## src/rtl/queue_serial_reader.sv

```systemverilog
// queue_serial_reader
// Pops words from the FIFO queue read port and shifts each one out on a
// single asynchronous serial line: start bit, DATA_WIDTH data bits LSB
// first, optional even-parity bit, stop bit.
// Optional feature macro: PARITY_EN (adds the even-parity bit and state).
module queue_serial_reader #(
    parameter int DATA_WIDTH   = 4,
    parameter int CLKS_PER_BIT = 16
) (
    input  logic                  clk,
    input  logic                  reset,
    input  logic                  empty,
    input  logic [DATA_WIDTH-1:0] read_data,
    output logic                  read_cmd,
    output logic                  tx,
    output logic                  busy,
    output logic                  tx_done_tick
);

    localparam int BAUD_W = $clog2(CLKS_PER_BIT);
    localparam int IDX_W  = $clog2(DATA_WIDTH) + 1;

    localparam logic [BAUD_W-1:0] BAUD_LAST = BAUD_W'(CLKS_PER_BIT - 1);
    localparam logic [IDX_W-1:0]  IDX_LAST  = IDX_W'(DATA_WIDTH - 1);

    localparam logic [2:0] IDLE   = 3'd0;
    localparam logic [2:0] REQ    = 3'd1;
    localparam logic [2:0] LOAD   = 3'd2;
    localparam logic [2:0] START  = 3'd3;
    localparam logic [2:0] DATA   = 3'd4;
`ifdef PARITY_EN
    localparam logic [2:0] PARITY = 3'd5;
`endif
    localparam logic [2:0] STOP   = 3'd6;

    logic [2:0]            state;
    logic [BAUD_W-1:0]     baud;
    logic [IDX_W-1:0]      bit_idx;
    logic [DATA_WIDTH-1:0] shift;
    logic [DATA_WIDTH-1:0] shift_next;
    logic                  baud_end;
`ifdef PARITY_EN
    logic                  parity;
`endif

    // Next shift value and end-of-bit-period detect
    always_comb begin
        shift_next = shift >> 1;
        baud_end   = (baud == BAUD_LAST);
    end

    // Frame sequencer: pop request, load, then start/data/parity/stop timing
    always_ff @(posedge clk or posedge reset) begin
        if (reset) begin
            state        <= IDLE;
            baud         <= '0;
            bit_idx      <= '0;
            shift        <= '0;
            tx           <= 1'b1;
            read_cmd     <= 1'b0;
            busy         <= 1'b0;
            tx_done_tick <= 1'b0;
`ifdef PARITY_EN
            parity       <= 1'b0;
`endif
        end else begin
            tx_done_tick <= 1'b0;
            case (state)
                IDLE: begin
                    tx <= 1'b1;
                    if (!empty) begin
                        read_cmd <= 1'b1;
                        busy     <= 1'b1;
                        state    <= REQ;
                    end
                end
                REQ: begin
                    read_cmd <= 1'b0;
                    state    <= LOAD;
                end
                LOAD: begin
                    shift <= read_data;
`ifdef PARITY_EN
                    parity <= ^read_data;
`endif
                    tx    <= 1'b0;
                    baud  <= '0;
                    state <= START;
                end
                START: begin
                    if (baud_end) begin
                        baud    <= '0;
                        tx      <= shift[0];
                        bit_idx <= '0;
                        state   <= DATA;
                    end else begin
                        baud <= baud + 1'b1;
                    end
                end
                DATA: begin
                    if (baud_end) begin
                        baud  <= '0;
                        shift <= shift_next;
                        if (bit_idx == IDX_LAST) begin
`ifdef PARITY_EN
                            tx    <= parity;
                            state <= PARITY;
`else
                            tx    <= 1'b1;
                            state <= STOP;
`endif
                        end else begin
                            tx      <= shift_next[0];
                            bit_idx <= bit_idx + 1'b1;
                        end
                    end else begin
                        baud <= baud + 1'b1;
                    end
                end
`ifdef PARITY_EN
                PARITY: begin
                    if (baud_end) begin
                        baud  <= '0;
                        tx    <= 1'b1;
                        state <= STOP;
                    end else begin
                        baud <= baud + 1'b1;
                    end
                end
`endif
                STOP: begin
                    if (baud_end) begin
                        baud         <= '0;
                        tx_done_tick <= 1'b1;
                        busy         <= 1'b0;
                        state        <= IDLE;
                    end else begin
                        baud <= baud + 1'b1;
                    end
                end
                default: begin
                    tx       <= 1'b1;
                    read_cmd <= 1'b0;
                    busy     <= 1'b0;
                    state    <= IDLE;
                end
            endcase
        end
    end

endmodule

```

## config.mk

```make
export PLATFORM = asap7
export DESIGN_NAME = queue_serial_reader
export DESIGN_NICKNAME = d
export VERILOG_FILES = /design/src/rtl/queue_serial_reader.sv
export SDC_FILE = /design/constraint.sdc
export NUM_CORES = 1
export LEC_CHECK = 0
export ABC_CLOCK_PERIOD_IN_PS = 280
export BUFFER_PORTS_ARGS = -buffer_cell BUFx4_ASAP7_75t_R
export CAP_MARGIN = 20
export CORE_MARGIN = 1.5
export CORE_UTILIZATION = 50
export CORNER = BC
export DETAILED_ROUTE_END_ITERATION = 7
export GPL_TIMING_DRIVEN = 0
export PLACE_DENSITY = 0.7
export SETUP_SLACK_MARGIN = 2.0
export SLEW_MARGIN = 20
export SYNTH_ARGS = -nofsm -noshare
export SYNTH_HDL_FRONTEND = slang
export SYNTH_SLANG_ARGS = --single-unit
```

## constraint.sdc

```tcl
# times in ps, capacitances in fF
create_clock -name clk -period 280 [get_ports clk]
set_input_delay 14 -clock clk [delete_from_list [all_inputs] [get_ports clk]]
set_output_delay 14 -clock clk [all_outputs]
set_load 1 [all_outputs]
```

; After elaboration in Yosys (flattened, before gate mapping)
; Index checks and enable logic that the tools add are counted.
[op_classes]
n_addsub = 2
eq_ne = 13
muxes = 23
n_bitwise = 3
n_reduce_logical = 14
[ops]
columns = operator, n
row1 = two-way mux 3 bit, 7
row2 = case mux 3 bit (6 select lines), 1
row3 = case mux 4 bit (2 select lines), 2
row4 = "inequality test 2 bit, second input constant", 6
row5 = "equality test 3 x 2 -> 1 bit, second input constant", 3
row6 = two-way mux 4 bit, 2
row7 = OR reduction 4 bit, 2
row8 = two-way mux 1 bit, 7
row9 = "equality test 3 bit, second input constant", 2
row10 = case mux 3 bit (2 select lines), 1
row11 = AND reduction 3 bit, 2
row12 = nonzero test 2 bit, 3
row13 = AND reduction 5 bit, 1
row14 = "adder 4 x 1 -> 4 bit, second input constant", 1
row15 = "equality test 4 bit, second input constant", 1
row16 = case mux 1 bit (4 select lines), 1
row17 = AND reduction 2 bit, 2
row18 = AND reduction 4 bit, 1
row19 = "adder 3 x 1 -> 3 bit, second input constant", 1
row20 = "equality test 3 x 1 -> 1 bit, second input constant", 1
row21 = zero test 3 bit, 1
row22 = NOT 1 bit, 3
row23 = case mux 1 bit (3 select lines), 1
row24 = OR reduction 3 bit, 1
row25 = other kinds (2), 2
[totals]
regBits = 18
inputBits = 7
output_inout_bits = 4

; Depth between registers and ports, before layout
; Gate-level depths: netlist (run 1).
[depth]
word_depth = 4
ltp_mapped = 6
ltp_nobuf = 5

; Worst setup path after synthesis (run 1)
; OpenSTA, ideal clock, no wires.
[synth_timing]
kind = flip-flop to flip-flop
from = reg baud[0]
to = reg shift[1]
t_arrival_ps = 166.7
t_required_ps = 265.3
path_slack_ps = 98.6
stages_incl_launch_ff = 6
n_path_buf = 0
path_cell_list = DFFASRHQNx1 -> OR4x2 -> OR3x1 -> AO21x2 -> NAND2x1 -> OA21x2
[synth_via]
elab_chain_len = 3
[synth_rtl]
columns = element, line_no
row1 = from (decl), 37  ; logic [BAUD_W-1:0] baud;
row2 = from (signal assigned), 97  ; baud <= baud + 1'b1;
row3 = from (signal assigned), 117  ; baud <= baud + 1'b1;
row4 = from (signal assigned), 138  ; baud <= baud + 1'b1;
row5 = equality test 4 bit, 49  ; baud_end = (baud == BAUD_LAST);
row6 = inequality test 2 bit (no line), n/a
row7 = AND reduction 2 bit (no line), n/a
row8 = to (signal assigned), 82  ; shift <= read_data;
row9 = to (signal assigned), 103  ; shift <= shift_next;
row10 = to (decl), 39  ; logic [DATA_WIDTH-1:0] shift;
; No other way between the ends.
; A chain may end at the register's enable or synchronous reset.

; Worst setup path in the final report (run 1)
; Ends and elaborated chain as after synthesis.

==> summary.txt, run 1 <==
Run status
  – Outcome: finished, final reports clean

Pwr
  – Internal power: 0.000317 W
  – Peak supply drop: slightly below 10 mV
  – PD cells: about 25000 nW/um^2
  – Switching power total: approximately 0.00019 W
  – Clock power share: 12.4%
  – Sequential share of power: a little over a third
  – Comb power frac: 52.7%
  – LEAKAGE: around 11 nW
  – Sw Ratio: 37.0%

Timing
  – FMAX: 5070 MHz
  – Fin crit share: around 70%
  – Slew margin rel.: about 65%
  – Final setup vio count: 0
  – Unrepaired setup endpoints after global routing: false
  – Worst-Margin Slew: around 110 ps
  – Slew Viols, Final: 0
  – Min Clock Period, post-route: ~200 ps
  – Setup TNS: 0 ps
  – Clock Skew: 3.20 ps
  – Final hold vios: 0

Clock tree
  – Clk buf depth: 2
  – Clk Latency, worst-skew pair: 34 ps
  – Inserted Clock Buffers: 3
  – CTS H-tree lvls: 1
  – CTS root buf: BUFx2
  – Clock-pin slew on the worst setup and hold paths: 25 ps
  – CTS resizes: 0
  – CTS Sinks: 18
  – CTS tree: built

Global routing
  – Grt ovf: 0
  – Vias in the first global route: ~1100
  – Global routing's busiest layer: M2
  – GRT Total Usage: 4.96%
  – Largest net degree at the start of global routing: 19
  – GR Util M2: between 10% and 20%
  – M3 usage: 9.39%
  – GR Util M4: around 1.5%
  – Wire length of the first global-routing pass: just under 500 microns

Synthesis
  – Yosys cell types: 33
  – #FFs+latches synth: 18
  – Post-synthesis sequential area ratio: approximately 41%
  – Top-count cell post-synth: DFFASRHQNx1
  – Syn avg cell area: between 0.1 and 0.15 sq um
  – Post-synth ARST share: 100%
  – Post-synth top flop: DFFASRHQNx1
  – Post-Synthesis Cells: 124
  – Share of the synthesized area in the top cell type: around two fifths
  – Leading area contributor after synthesis: DFFASRHQNx1
  – Top post-synthesis cells by area: DFFASRHQNx1 (41%), OA21x2 (7.3%), AO21x1 (6.3%)
  – Synthesis warning total: 1
  – Cell area after synthesis: 16.8 sq um
  – Most frequent cells after synthesis: DFFASRHQNx1 (18), INVx1 (14), AO21x1 (12), OA21x2 (12), AND2x2 (10)

Setup path
  – CP Capture Type: flop
  – RR Endpoint: shift[1]
  – Critical path peak fanout: 6
  – CP Launch Type: flop
  – Reg2Reg Depth: 5
  – Crit path DAT: 218 ps
  – CP Class: reg -> reg
  – RR Startpoint: baud[0]
  – CP required: 301 ps
  – R2R Setup Slk: around 83 ps

Cells and area
  – Final nets: approximately 160
  – Layout area overhead: 20.6%
  – Antenna cells: 0
  – Non-filler cells, final: 198
  – Share of cells above drive strength 1: 37.8%

Drt
  – WL final: roughly 300 microns
  – DR pass1 iterations: 2
  – Routed vias: ~1200
  – Post-route ant nets: 0
  – DR WL/cell: 1.50 microns
  – # DRC: 0
  – Drt initial violations: 48
  – Via density: 6.02

Placement
  – Post-Place Cells: 193
  – IO buf count: 10
  – Hpwl dp: 220 microns
  – Gpl congestion: between 0.5 and 0.6

Die
  – Starting density of the core: between 50% and 60%
  – # IOs: 11
  – Die Area: approximately 77 sq um
  – Chip height: between 8 and 9 microns
  – Row cnt: 21
  – Total core area: roughly 33 sq um
  – Die width: a little under 9 microns

Job
  – Max cap viols: 0

Min path
  – Worst min path class: in -> async
## worst max-delay path, stage by stage (launching register included)
cell and delay [ps]:
DFFASRHQNx1 60, OR4x2 45, OR3x1 25, AO21x2 25
NAND2x1 10, OA21x2 17
## power by group through the flow
| stage | sequential [W] | combinational, W | clock [W] |
|---|---|---|---|
| final | 0.000176 | 0.000265 | 0.0000622 |
| after CTS | 0.000176 | 0.000265 | 0.0000630 |
| after global routing | 0.000179 | 0.000277 | 0.0000672 |
| after detailed placement | 0.000179 | 0.000264 | 0 |
| after global placement | 0.000178 | 0.000262 | 0 |
| after floorplan | 0.000175 | 0.000230 | 0 |
## flip-flops by register name, indices dropped and copies added, names as in the netlist
signal and cells:
read_cmd 1, shift 4, busy 1, state 3
baud 4, tx_done_tick 1, tx 1, bit_idx 3
## cell families (layout without fill, tap and decap cells)
logic type      count (synthesis)  count (layout)  synth area share [%]
fa+ha+maj                       1               1                 0.782
compound gates                 43              43                  28.0
other cells                     1              18                 0.261
flops                          18              18                  40.7
xor+xnor                        2               2                  1.91
simple gates                   38              38                  21.0
buf+inv                        21              36                  7.38
## cell usage in the layout, fill, tap and decap left out, types with 2 or more instances in the layout
master and instances:
OR2x2 4, AO21x1 12, OR3x1 5, AND2x2 10
OA211x2 3, BUFx2 6, INVx1 14, OA21x2 12
BUFx4f 3, NAND2x1 7, DFFASRHQNx1 18, OAI21x1 5
AND3x1 2, NOR2x1 5, BUFx4 10, TIEHIx1 18
AO32x1 3, AO221x1 2
## stage by stage
step	utilization, %	total power (W)	setup WS, ps	area [sq um]	hold slack, ps
after floorplan	-	0.000405	98.6	17.5	21.2
after global placement	60.3	0.000440	90.4	19.8	39.6
after detailed placement	60.3	0.000443	90.2	19.8	40.1
after CTS	61.5	0.000505	85.5	20.2	0.766
after global routing	61.8	0.000523	80.1	20.2	9.68
final	61.8	0.000503	82.9	20.2	8.43
## repair_timing
action,4_1_cts,5_1_grt
setup buffers,0,0
hold buffers,0,1
endpoints found under the hold margin,0,1
endpoints found under the setup margin,0,0
## cell type report
| class | instances | area [sq um] |
|---|---|---|
| Fill cell | 182 | 12.5 |
| Tie cell | 18 | 0.787 |
| Tap cell | 42 | 1.22 |
| Clock buffer | 4 | 0.394 |
| Buffer | 5 | 0.496 |
| Sequential cell | 18 | 6.82 |
| Inverter | 16 | 0.744 |
| Timing Repair Buffer | 11 | 1.09 |
| Multi-Input combinational cell | 84 | 8.68 |
## metal layers
| metal | vias to the layer above | routed length (microns) |
|---|---|---|
| M2 | 663 | 122 |
| M4 | 8 | 21 |
| M6 | 0 | 0 |
| M3 | 50 | 145 |
| M5 | 0 | 8 |
| M1 | 470 | - |
| M7 | - | 0 |
## worst max path at each step
stage                 start       end  slack, ps  depth (start not counted)
floorplan           baud[0]  shift[1]         99                          5
global placement    baud[0]  shift[0]         90                          5
detailed placement  baud[0]  shift[1]         90                          5
CTS                 baud[0]  shift[1]         86                          5
global route        baud[0]  shift[2]         80                          5
finish              baud[0]  shift[1]         83                          5
No activity file was read; power rests on OpenSTA's default activity.
==> inputs of run 2 (changes only) <==
--- a/config.mk
+++ b/config.mk
@@ -5,7 +5,7 @@
 export SDC_FILE = /design/constraint.sdc
 export NUM_CORES = 1
 export LEC_CHECK = 0
-export ABC_CLOCK_PERIOD_IN_PS = 280
+export ABC_CLOCK_PERIOD_IN_PS = 160
 export BUFFER_PORTS_ARGS = -buffer_cell BUFx4_ASAP7_75t_R
 export CAP_MARGIN = 20
 export CORE_MARGIN = 1.5
@@ -13,7 +13,7 @@
 export CORNER = BC
 export DETAILED_ROUTE_END_ITERATION = 7
 export GPL_TIMING_DRIVEN = 0
-export PLACE_DENSITY = 0.7
+export PLACE_DENSITY = 0.73
 export SETUP_SLACK_MARGIN = 2.0
 export SLEW_MARGIN = 20
 export SYNTH_ARGS = -nofsm -noshare
==> constraint.sdc (replaced) <==
# times in ps, capacitances in fF
create_clock -name clk -period 160 [get_ports clk]
set_input_delay 8 -clock clk [delete_from_list [all_inputs] [get_ports clk]]
set_output_delay 8 -clock clk [all_outputs]
set_load 1 [all_outputs]
==> summary.txt, run 2 (synthesis gave the netlist of run 1 again) <==
Timing
  – Slew margin rel.: 65.7% (was 64.6%)
  – Slew Viols, Final: 0 (unchanged)
  – Min Clock Period, post-route: 169 ps (was 197 ps)
  – Hold WS: 3.12 ps (was 8.43 ps)
  – Unrepaired setup endpoints after global routing: true (was false)
  – Worst-Margin Slew: 110 ps (was 113 ps)
  – Final WS setup: -9.32 ps (was 82.9 ps)
  – FMAX: 5910 MHz (was 5070 MHz)
  – Final setup vio count: 8 (was 0)
  – Fin crit share: 106% (was 70.4%)
  – Clock Skew: 2.66 ps (was 3.20 ps)
  – Final hold vios: 0 (unchanged)

Clock tree
  – CTS Sinks: 18 (unchanged)
  – Clk buf depth: 2 (unchanged)
  – CTS H-tree lvls: 1 (unchanged)
  – Clk Latency, worst-skew pair: 33 ps (was 34 ps)
  – CTS root buf: BUFx2 (unchanged)
  – CTS tree: built (unchanged)
  – Inserted Clock Buffers: 3 (unchanged)
  – Clock-pin slew on the worst setup and hold paths: 23 ps (was 25 ps)

Global routing
  – Wire length of the first global-routing pass: 518 microns (was 495 microns)
  – Largest net degree at the start of global routing: 19 (unchanged)
  – Grt ovf: 0 (unchanged)
  – GRT Total Usage: 5.17% (was 4.96%)
  – Vias in the first global route: 1150 (was 1143)

Pwr
  – PD cells: 43100 nW/um^2 (was 24900 nW/um^2)
  – LEAKAGE: 12.1 nW (was 10.7 nW)
  – Peak supply drop: 18.6 mV (was 9.89 mV)
  – Total power: 0.000914 W (was 0.000503 W)

Cells and area
  – Final nets: 174 (was 164)
  – Most frequent cells in the layout: DFFASRHQNx1 (18), TIEHIx1 (18), INVx1 (14) (unchanged)
  – Share of cells above drive strength 1: 41.8% (was 37.8%)
  – Largest regs: baud: 4 flops, shift: 4 flops (unchanged)
  – Antenna cells: 0 (unchanged)
  – Layout area overhead: 26.4% (was 20.6%)

Setup path
  – CP cell instances: OR4x2, OR3x1, AO21x2, NAND2x1, OA21x2 (unchanged)
  – Critical path peak fanout: 5 (was 6)
  – Slowest CP cell: DFFASRHQNx1 (unchanged)
  – CP required: 181 ps (was 301 ps)
  – Crit path DAT: 191 ps (was 218 ps)
  – CP startpoint: baud[2] (was baud[0])
  – RR Endpoint: shift[2] (was shift[1])
  – CP Capture Type: flop (unchanged)
  – CP max stage delay: 47 ps (was 60 ps)
  – R2R Setup Slk: -9 ps (was 83 ps)
  – RR Startpoint: baud[2] (was baud[0])
  – CP Class: reg -> reg (unchanged)
  – CP Launch Type: flop (unchanged)
  – Reg2Reg Depth: 5 (unchanged)

Drt
  – Routed wl M4: 27 microns (was 21 microns)
  – DR WL/cell: 1.53 microns (was 1.50 microns)
  – WL final: 317 microns (was 297 microns)
  – DR pass1 iterations: 3 (was 2)
  – Drt initial violations: 46 (was 48)
  – Routed vias: 1269 (was 1191)
  – Post-route ant nets: 0 (unchanged)
  – Via density: 6.13 (was 6.02)
  – M3 wire length: 166 microns (was 145 microns)
  – M2 WL: 112 microns (was 122 microns)
  – # DRC: 0 (unchanged)

Die
  – # IOs: 11 (unchanged)
  – Chip height: 8.79 microns (unchanged)
  – Total core area: 32.8 sq um (unchanged)
  – Die Area: 77.3 sq um (unchanged)
  – Row cnt: 21 (unchanged)
  – Die width: 8.79 microns (unchanged)
  – Starting density of the core: 51.2% (unchanged)

Run status
  – Failing checks: negative setup slack
  – Outcome: finished with violations (was finished, final reports clean)

Placement
  – Gpl congestion: 0.506 (was 0.502)
  – IO buf count: 10 (unchanged)
  – Hpwl dp: 228 microns (was 220 microns)

Min path
  – Worst min path class: in -> async (unchanged)

Job
  – Max cap viols: 0 (unchanged)
run 2: repair_timing:
action,in CTS,in global routing
hold buffers,1,0
pin swaps,2,2
hold endpoints to repair,2,0
endpoints found under the setup margin,11,9
gates resized for setup,3,2
setup buffers,8,2
run 2: critical path, delay by kind of cell (launching register included):
family / cells / cell delay, ps
compound gates: 2 / 40
flops: 1 / 47
simple gates: 3 / 70
run 2: power by group:
part	switching [W]	internal (W)
Clock	0.0000509	0.0000257
Combinational	0.000248	0.000304
Sequential	0.0000431	0.000243
Total	0.000342	0.000572
run 2: worst max path at each step:
| stage | endpoint | slack, ps |
|---|---|---|
| floorplan | shift[1] | -21 |
| global placement | shift[0] | -29 |
| detailed placement | shift[0] | -31 |
| CTS | shift[0] | -8 |
| global route | shift[2] | -11 |
| finish | shift[2] | -9 |
run 2: layout make-up:
type / count / area, sq um
clock buffer: 3 / 0.219
tie: 18 / 0.787
multi-input combinational: 84 / 8.91
fill: 196 / 11.5
tap: 42 / 1.22
sequential: 18 / 6.82
timing repair buffer: 21 / 1.97
inverter: 16 / 0.744
buffer: 5 / 0.539
run 2: per-stage QoR:
step	setup WS [ps]	cells	util [%]	TNS (ps)	cell area [sq um]
floorplan	-21.1	141	-	-75.0	17.5
global placement	-29.2	193	60.3	-123	19.8
detailed placement	-30.8	193	60.3	-134	19.8
CTS	-8.12	205	63.9	-48.7	20.9
global route	-11.2	207	64.8	-71.9	21.2
finish	-9.32	207	64.8	-53.9	21.2
run 2: metal layers:
layer / share of wire (%) / GRT usage [%] / vias to the layer above
M6: 0 / 0 / 0
M1: - / - / 489
M5: 3.2 / 1.81 / 0
M4: 8.5 / 1.33 / 10
M3: 52 / 11.0 / 74
M7: 0 / 0 / -
M2: 35 / 10.9 / 696
==> inputs of run 3 (changes only) <==
--- a/config.mk
+++ b/config.mk
@@ -8,12 +8,14 @@
 export ABC_CLOCK_PERIOD_IN_PS = 160
 export BUFFER_PORTS_ARGS = -buffer_cell BUFx4_ASAP7_75t_R
 export CAP_MARGIN = 20
+export CELL_PAD_IN_SITES_DETAIL_PLACEMENT = 1
+export CELL_PAD_IN_SITES_GLOBAL_PLACEMENT = 1
 export CORE_MARGIN = 1.5
-export CORE_UTILIZATION = 50
+export CORE_UTILIZATION = 42
 export CORNER = BC
 export DETAILED_ROUTE_END_ITERATION = 7
 export GPL_TIMING_DRIVEN = 0
-export PLACE_DENSITY = 0.73
+export PLACE_DENSITY_LB_ADDON = 0.1
 export SETUP_SLACK_MARGIN = 2.0
 export SLEW_MARGIN = 20
 export SYNTH_ARGS = -nofsm -noshare
==> summary.txt, run 3 (synthesis gave the netlist of run 1 again) <==
Setup path
  – Bufs and invs on worst path: 0 (unchanged)
  – CP max stage delay: 46 ps (was 47 ps)
  – Reg2Reg Depth: 5 (unchanged)
  – Crit path DAT: 195 ps (was 191 ps)
  – CP required: 183 ps (was 181 ps)
  – CP startpoint: baud[1] (was baud[2])
  – CP Launch Type: flop (unchanged)
  – CP Capture Type: flop (unchanged)
  – Crit path max-delay family: simple AND/OR/NAND/NOR gates (unchanged)
  – Critical path peak fanout: 5 (unchanged)
  – CP Class: reg -> reg (unchanged)
  – Slowest CP cell: DFFASRHQNx1 (unchanged)
  – CP cell instances: OR4x2, OR3x1, AO21x2, NAND2x1, OA21x2 (unchanged)
  – Worst Setup EP: shift[0] (was shift[2])
  – RR Startpoint: baud[1] (was baud[2])
  – R2R Setup Slk: -12 ps (was -9 ps)
  – RR Endpoint: shift[0] (was shift[2])
  – WP depth: 5 (unchanged)

Cells and area
  – Area occupied by multi-input gates: 8.98 sq um (was 8.91 sq um)
  – Layout area overhead: 33.1% (was 26.4%)
  – Final nets: 181 (was 174)
  – Antenna cells: 0 (unchanged)
  – Largest regs: baud: 4 flops, shift: 4 flops (unchanged)
  – Non-filler cells, final: 217 (was 207)
  – Filler cells: 277 (was 196)
  – FF+latch area: 6.82 sq um (unchanged)
  – Final instance area: 22.3 sq um (was 21.2 sq um)
  – Most frequent cells in the layout: DFFASRHQNx1 (18), TIEHIx1 (18), BUFx3 (15) (was DFFASRHQNx1 (18), TIEHIx1 (18), INVx1 (14))
  – Share of cells above drive strength 1: 45.7% (was 41.8%)

Timing
  – Slew margin rel.: 62.4% (was 65.7%)
  – Setup TNS: -82.7 ps (was -53.9 ps)
  – FMAX: 5800 MHz (was 5910 MHz)
  – Final hold vios: 0 (unchanged)
  – Fin crit share: 108% (was 106%)
  – Min Clock Period, post-route: 172 ps (was 169 ps)
  – Slew Viols, Final: 0 (unchanged)
  – Final setup vio count: 9 (was 8)
  – Final WS setup: -12.4 ps (was -9.32 ps)
  – Unrepaired setup endpoints after global routing: true (unchanged)
  – Clock Skew: 2.80 ps (was 2.66 ps)
  – Hold WS: 2.48 ps (was 3.12 ps)
  – Worst-Margin Slew: 120 ps (was 110 ps)

Die
  – Total core area: 37.2 sq um (was 32.8 sq um)
  – Die width: 9.32 microns (was 8.79 microns)
  – # IOs: 11 (unchanged)
  – Row cnt: 22 (was 21)
  – Chip height: 9.32 microns (was 8.79 microns)
  – Starting density of the core: 45.1% (was 51.2%)
  – Die Area: 86.9 sq um (was 77.3 sq um)

Drt
  – Drt initial violations: 23 (was 46)
  – # DRC: 0 (unchanged)
  – Via density: 5.86 (was 6.13)
  – DR WL/cell: 1.69 microns (was 1.53 microns)
  – Routed vias: 1272 (was 1269)
  – Post-route ant nets: 0 (unchanged)
  – WL final: 367 microns (was 317 microns)
  – DR pass1 iterations: 3 (unchanged)

Clock tree
  – Clock-pin slew on the worst setup and hold paths: 25 ps (was 23 ps)
  – CTS Sinks: 18 (unchanged)
  – Clk buf depth: 2 (unchanged)
  – Inserted Clock Buffers: 3 (unchanged)
  – Clk Latency, worst-skew pair: 34 ps (was 33 ps)
  – CTS H-tree lvls: 1 (unchanged)
  – CTS tree: built (unchanged)
  – CTS root buf: BUFx2 (unchanged)

Placement
  – IO buf count: 10 (unchanged)
  – Cell Area, Placed: 19.8 sq um (about the same)
  – Gpl congestion: 0.489 (was 0.506)
  – Hpwl dp: 251 microns (was 228 microns)
  – Post-Place Cells: 195 (was 193)

Pwr
  – PD cells: 44400 nW/um^2 (was 43100 nW/um^2)
  – Internal power: 0.000632 W (was 0.000572 W)
  – Sequential share of power: 28.7% (was 31.3%)
  – Peak supply drop: 7.89 mV (was 18.6 mV)
  – Comb power frac: 60.1% (was 60.4%)
  – LEAKAGE: 13.7 nW (was 12.1 nW)
  – Switching power total: 0.000360 W (was 0.000342 W)
  – Clock power share: 11.2% (was 8.4%)
  – Sw Ratio: 36.3% (was 37.4%)

Run status
  – Failing checks: negative setup slack (unchanged)
  – Outcome: finished with violations (unchanged)

Global routing
  – Wire length of the first global-routing pass: 619 microns (was 518 microns)
  – GRT Total Usage: 5.48% (was 5.17%)
  – Largest net degree at the start of global routing: 19 (unchanged)
  – Grt ovf: 0 (unchanged)
  – Vias in the first global route: 1283 (was 1150)

Min path
  – Worst min path class: in -> async (unchanged)

Job
  – Max cap viols: 0 (unchanged)
==> run 3: cell count changes in the layout (fill, tap and decap cells not counted) <==
cell,delta
AO21x1,-1
AO21x2,+1
BUFx3,+4
BUFx6f,+3
BUFx8,+1
INVx1,-1
INVx3,+1
OR2x4,-1
OR2x6,+1
==> run 3: timing repair <==
item / in CTS / in global routing
endpoints found under the hold margin: 2 / 0
pin swaps: 5 / 7
resized for setup: 7 / 6
hold buffers: 1 / 0
setup buffers: 15 / 3
endpoints found under the setup margin: 12 / 10
==> run 3: through the flow <==
step | total power [W] | util (%) | worst slack, ps
6_report | 0.000993 | 60.0 | -12.4
5_1_grt | 0.00103 | 60.0 | -17.0
3_5_place_dp | 0.000782 | 53.3 | -33.8
2_1_floorplan | 0.000708 | - | -21.1
3_3_place_gp | 0.000772 | 53.3 | -31.0
4_1_cts | 0.000978 | 58.9 | -11.5
==> run 3: final cells by class <==
type / count / area share, %
sequential: 18 / 30.5
multi-input combinational: 84 / 40.2
tie: 18 / 3.52
timing repair buffer: 28 / 12.3
clock buffer: 4 / 1.76
buffer: 5 / 2.42
inverter: 16 / 3.46
tap: 44 / 5.74
==> run 3: worst min path at each step <==
stage / start / endpoint / cells after the start
final: reset / bit_idx[2] / 2
after global routing: read_data[0] / shift[0] / 3
after CTS: read_data[0] / shift[0] / 3
after detailed placement: empty / busy / 3
after global placement: empty / busy / 3
after floorplan: empty / busy / 2
==> run 3: worst register-to-register path: cells and delay by family, from the launching register on <==
kind / cells / stage delay [ps]
AOI/OAI and AO/OA: 2 / 42
and+or+nand+nor: 3 / 72
DFF: 1 / 46
==> run 3: metal layers <==
metal | global-route usage (%) | part of all wire (%) | routed length [microns] | up-vias
M7 | 0 | 0 | 0 | -
M6 | 0 | 0 | 0 | 0
M5 | 1.35 | 1.9 | 7 | 0
M4 | 1.40 | 6.3 | 23 | 6
M3 | 11.8 | 51 | 189 | 43
M2 | 11.9 | 40 | 148 | 719
M1 | - | - | - | 504
==> run 3: power groups by stage <==
stage                     logic, W  clock network [W]  registers (W)
final                     0.000596           0.000111       0.000285
after global routing      0.000623           0.000116       0.000289
after CTS                 0.000581           0.000112       0.000285
after detailed placement  0.000468                  0       0.000315
after global placement    0.000460                  0       0.000312
after floorplan           0.000402                  0       0.000306
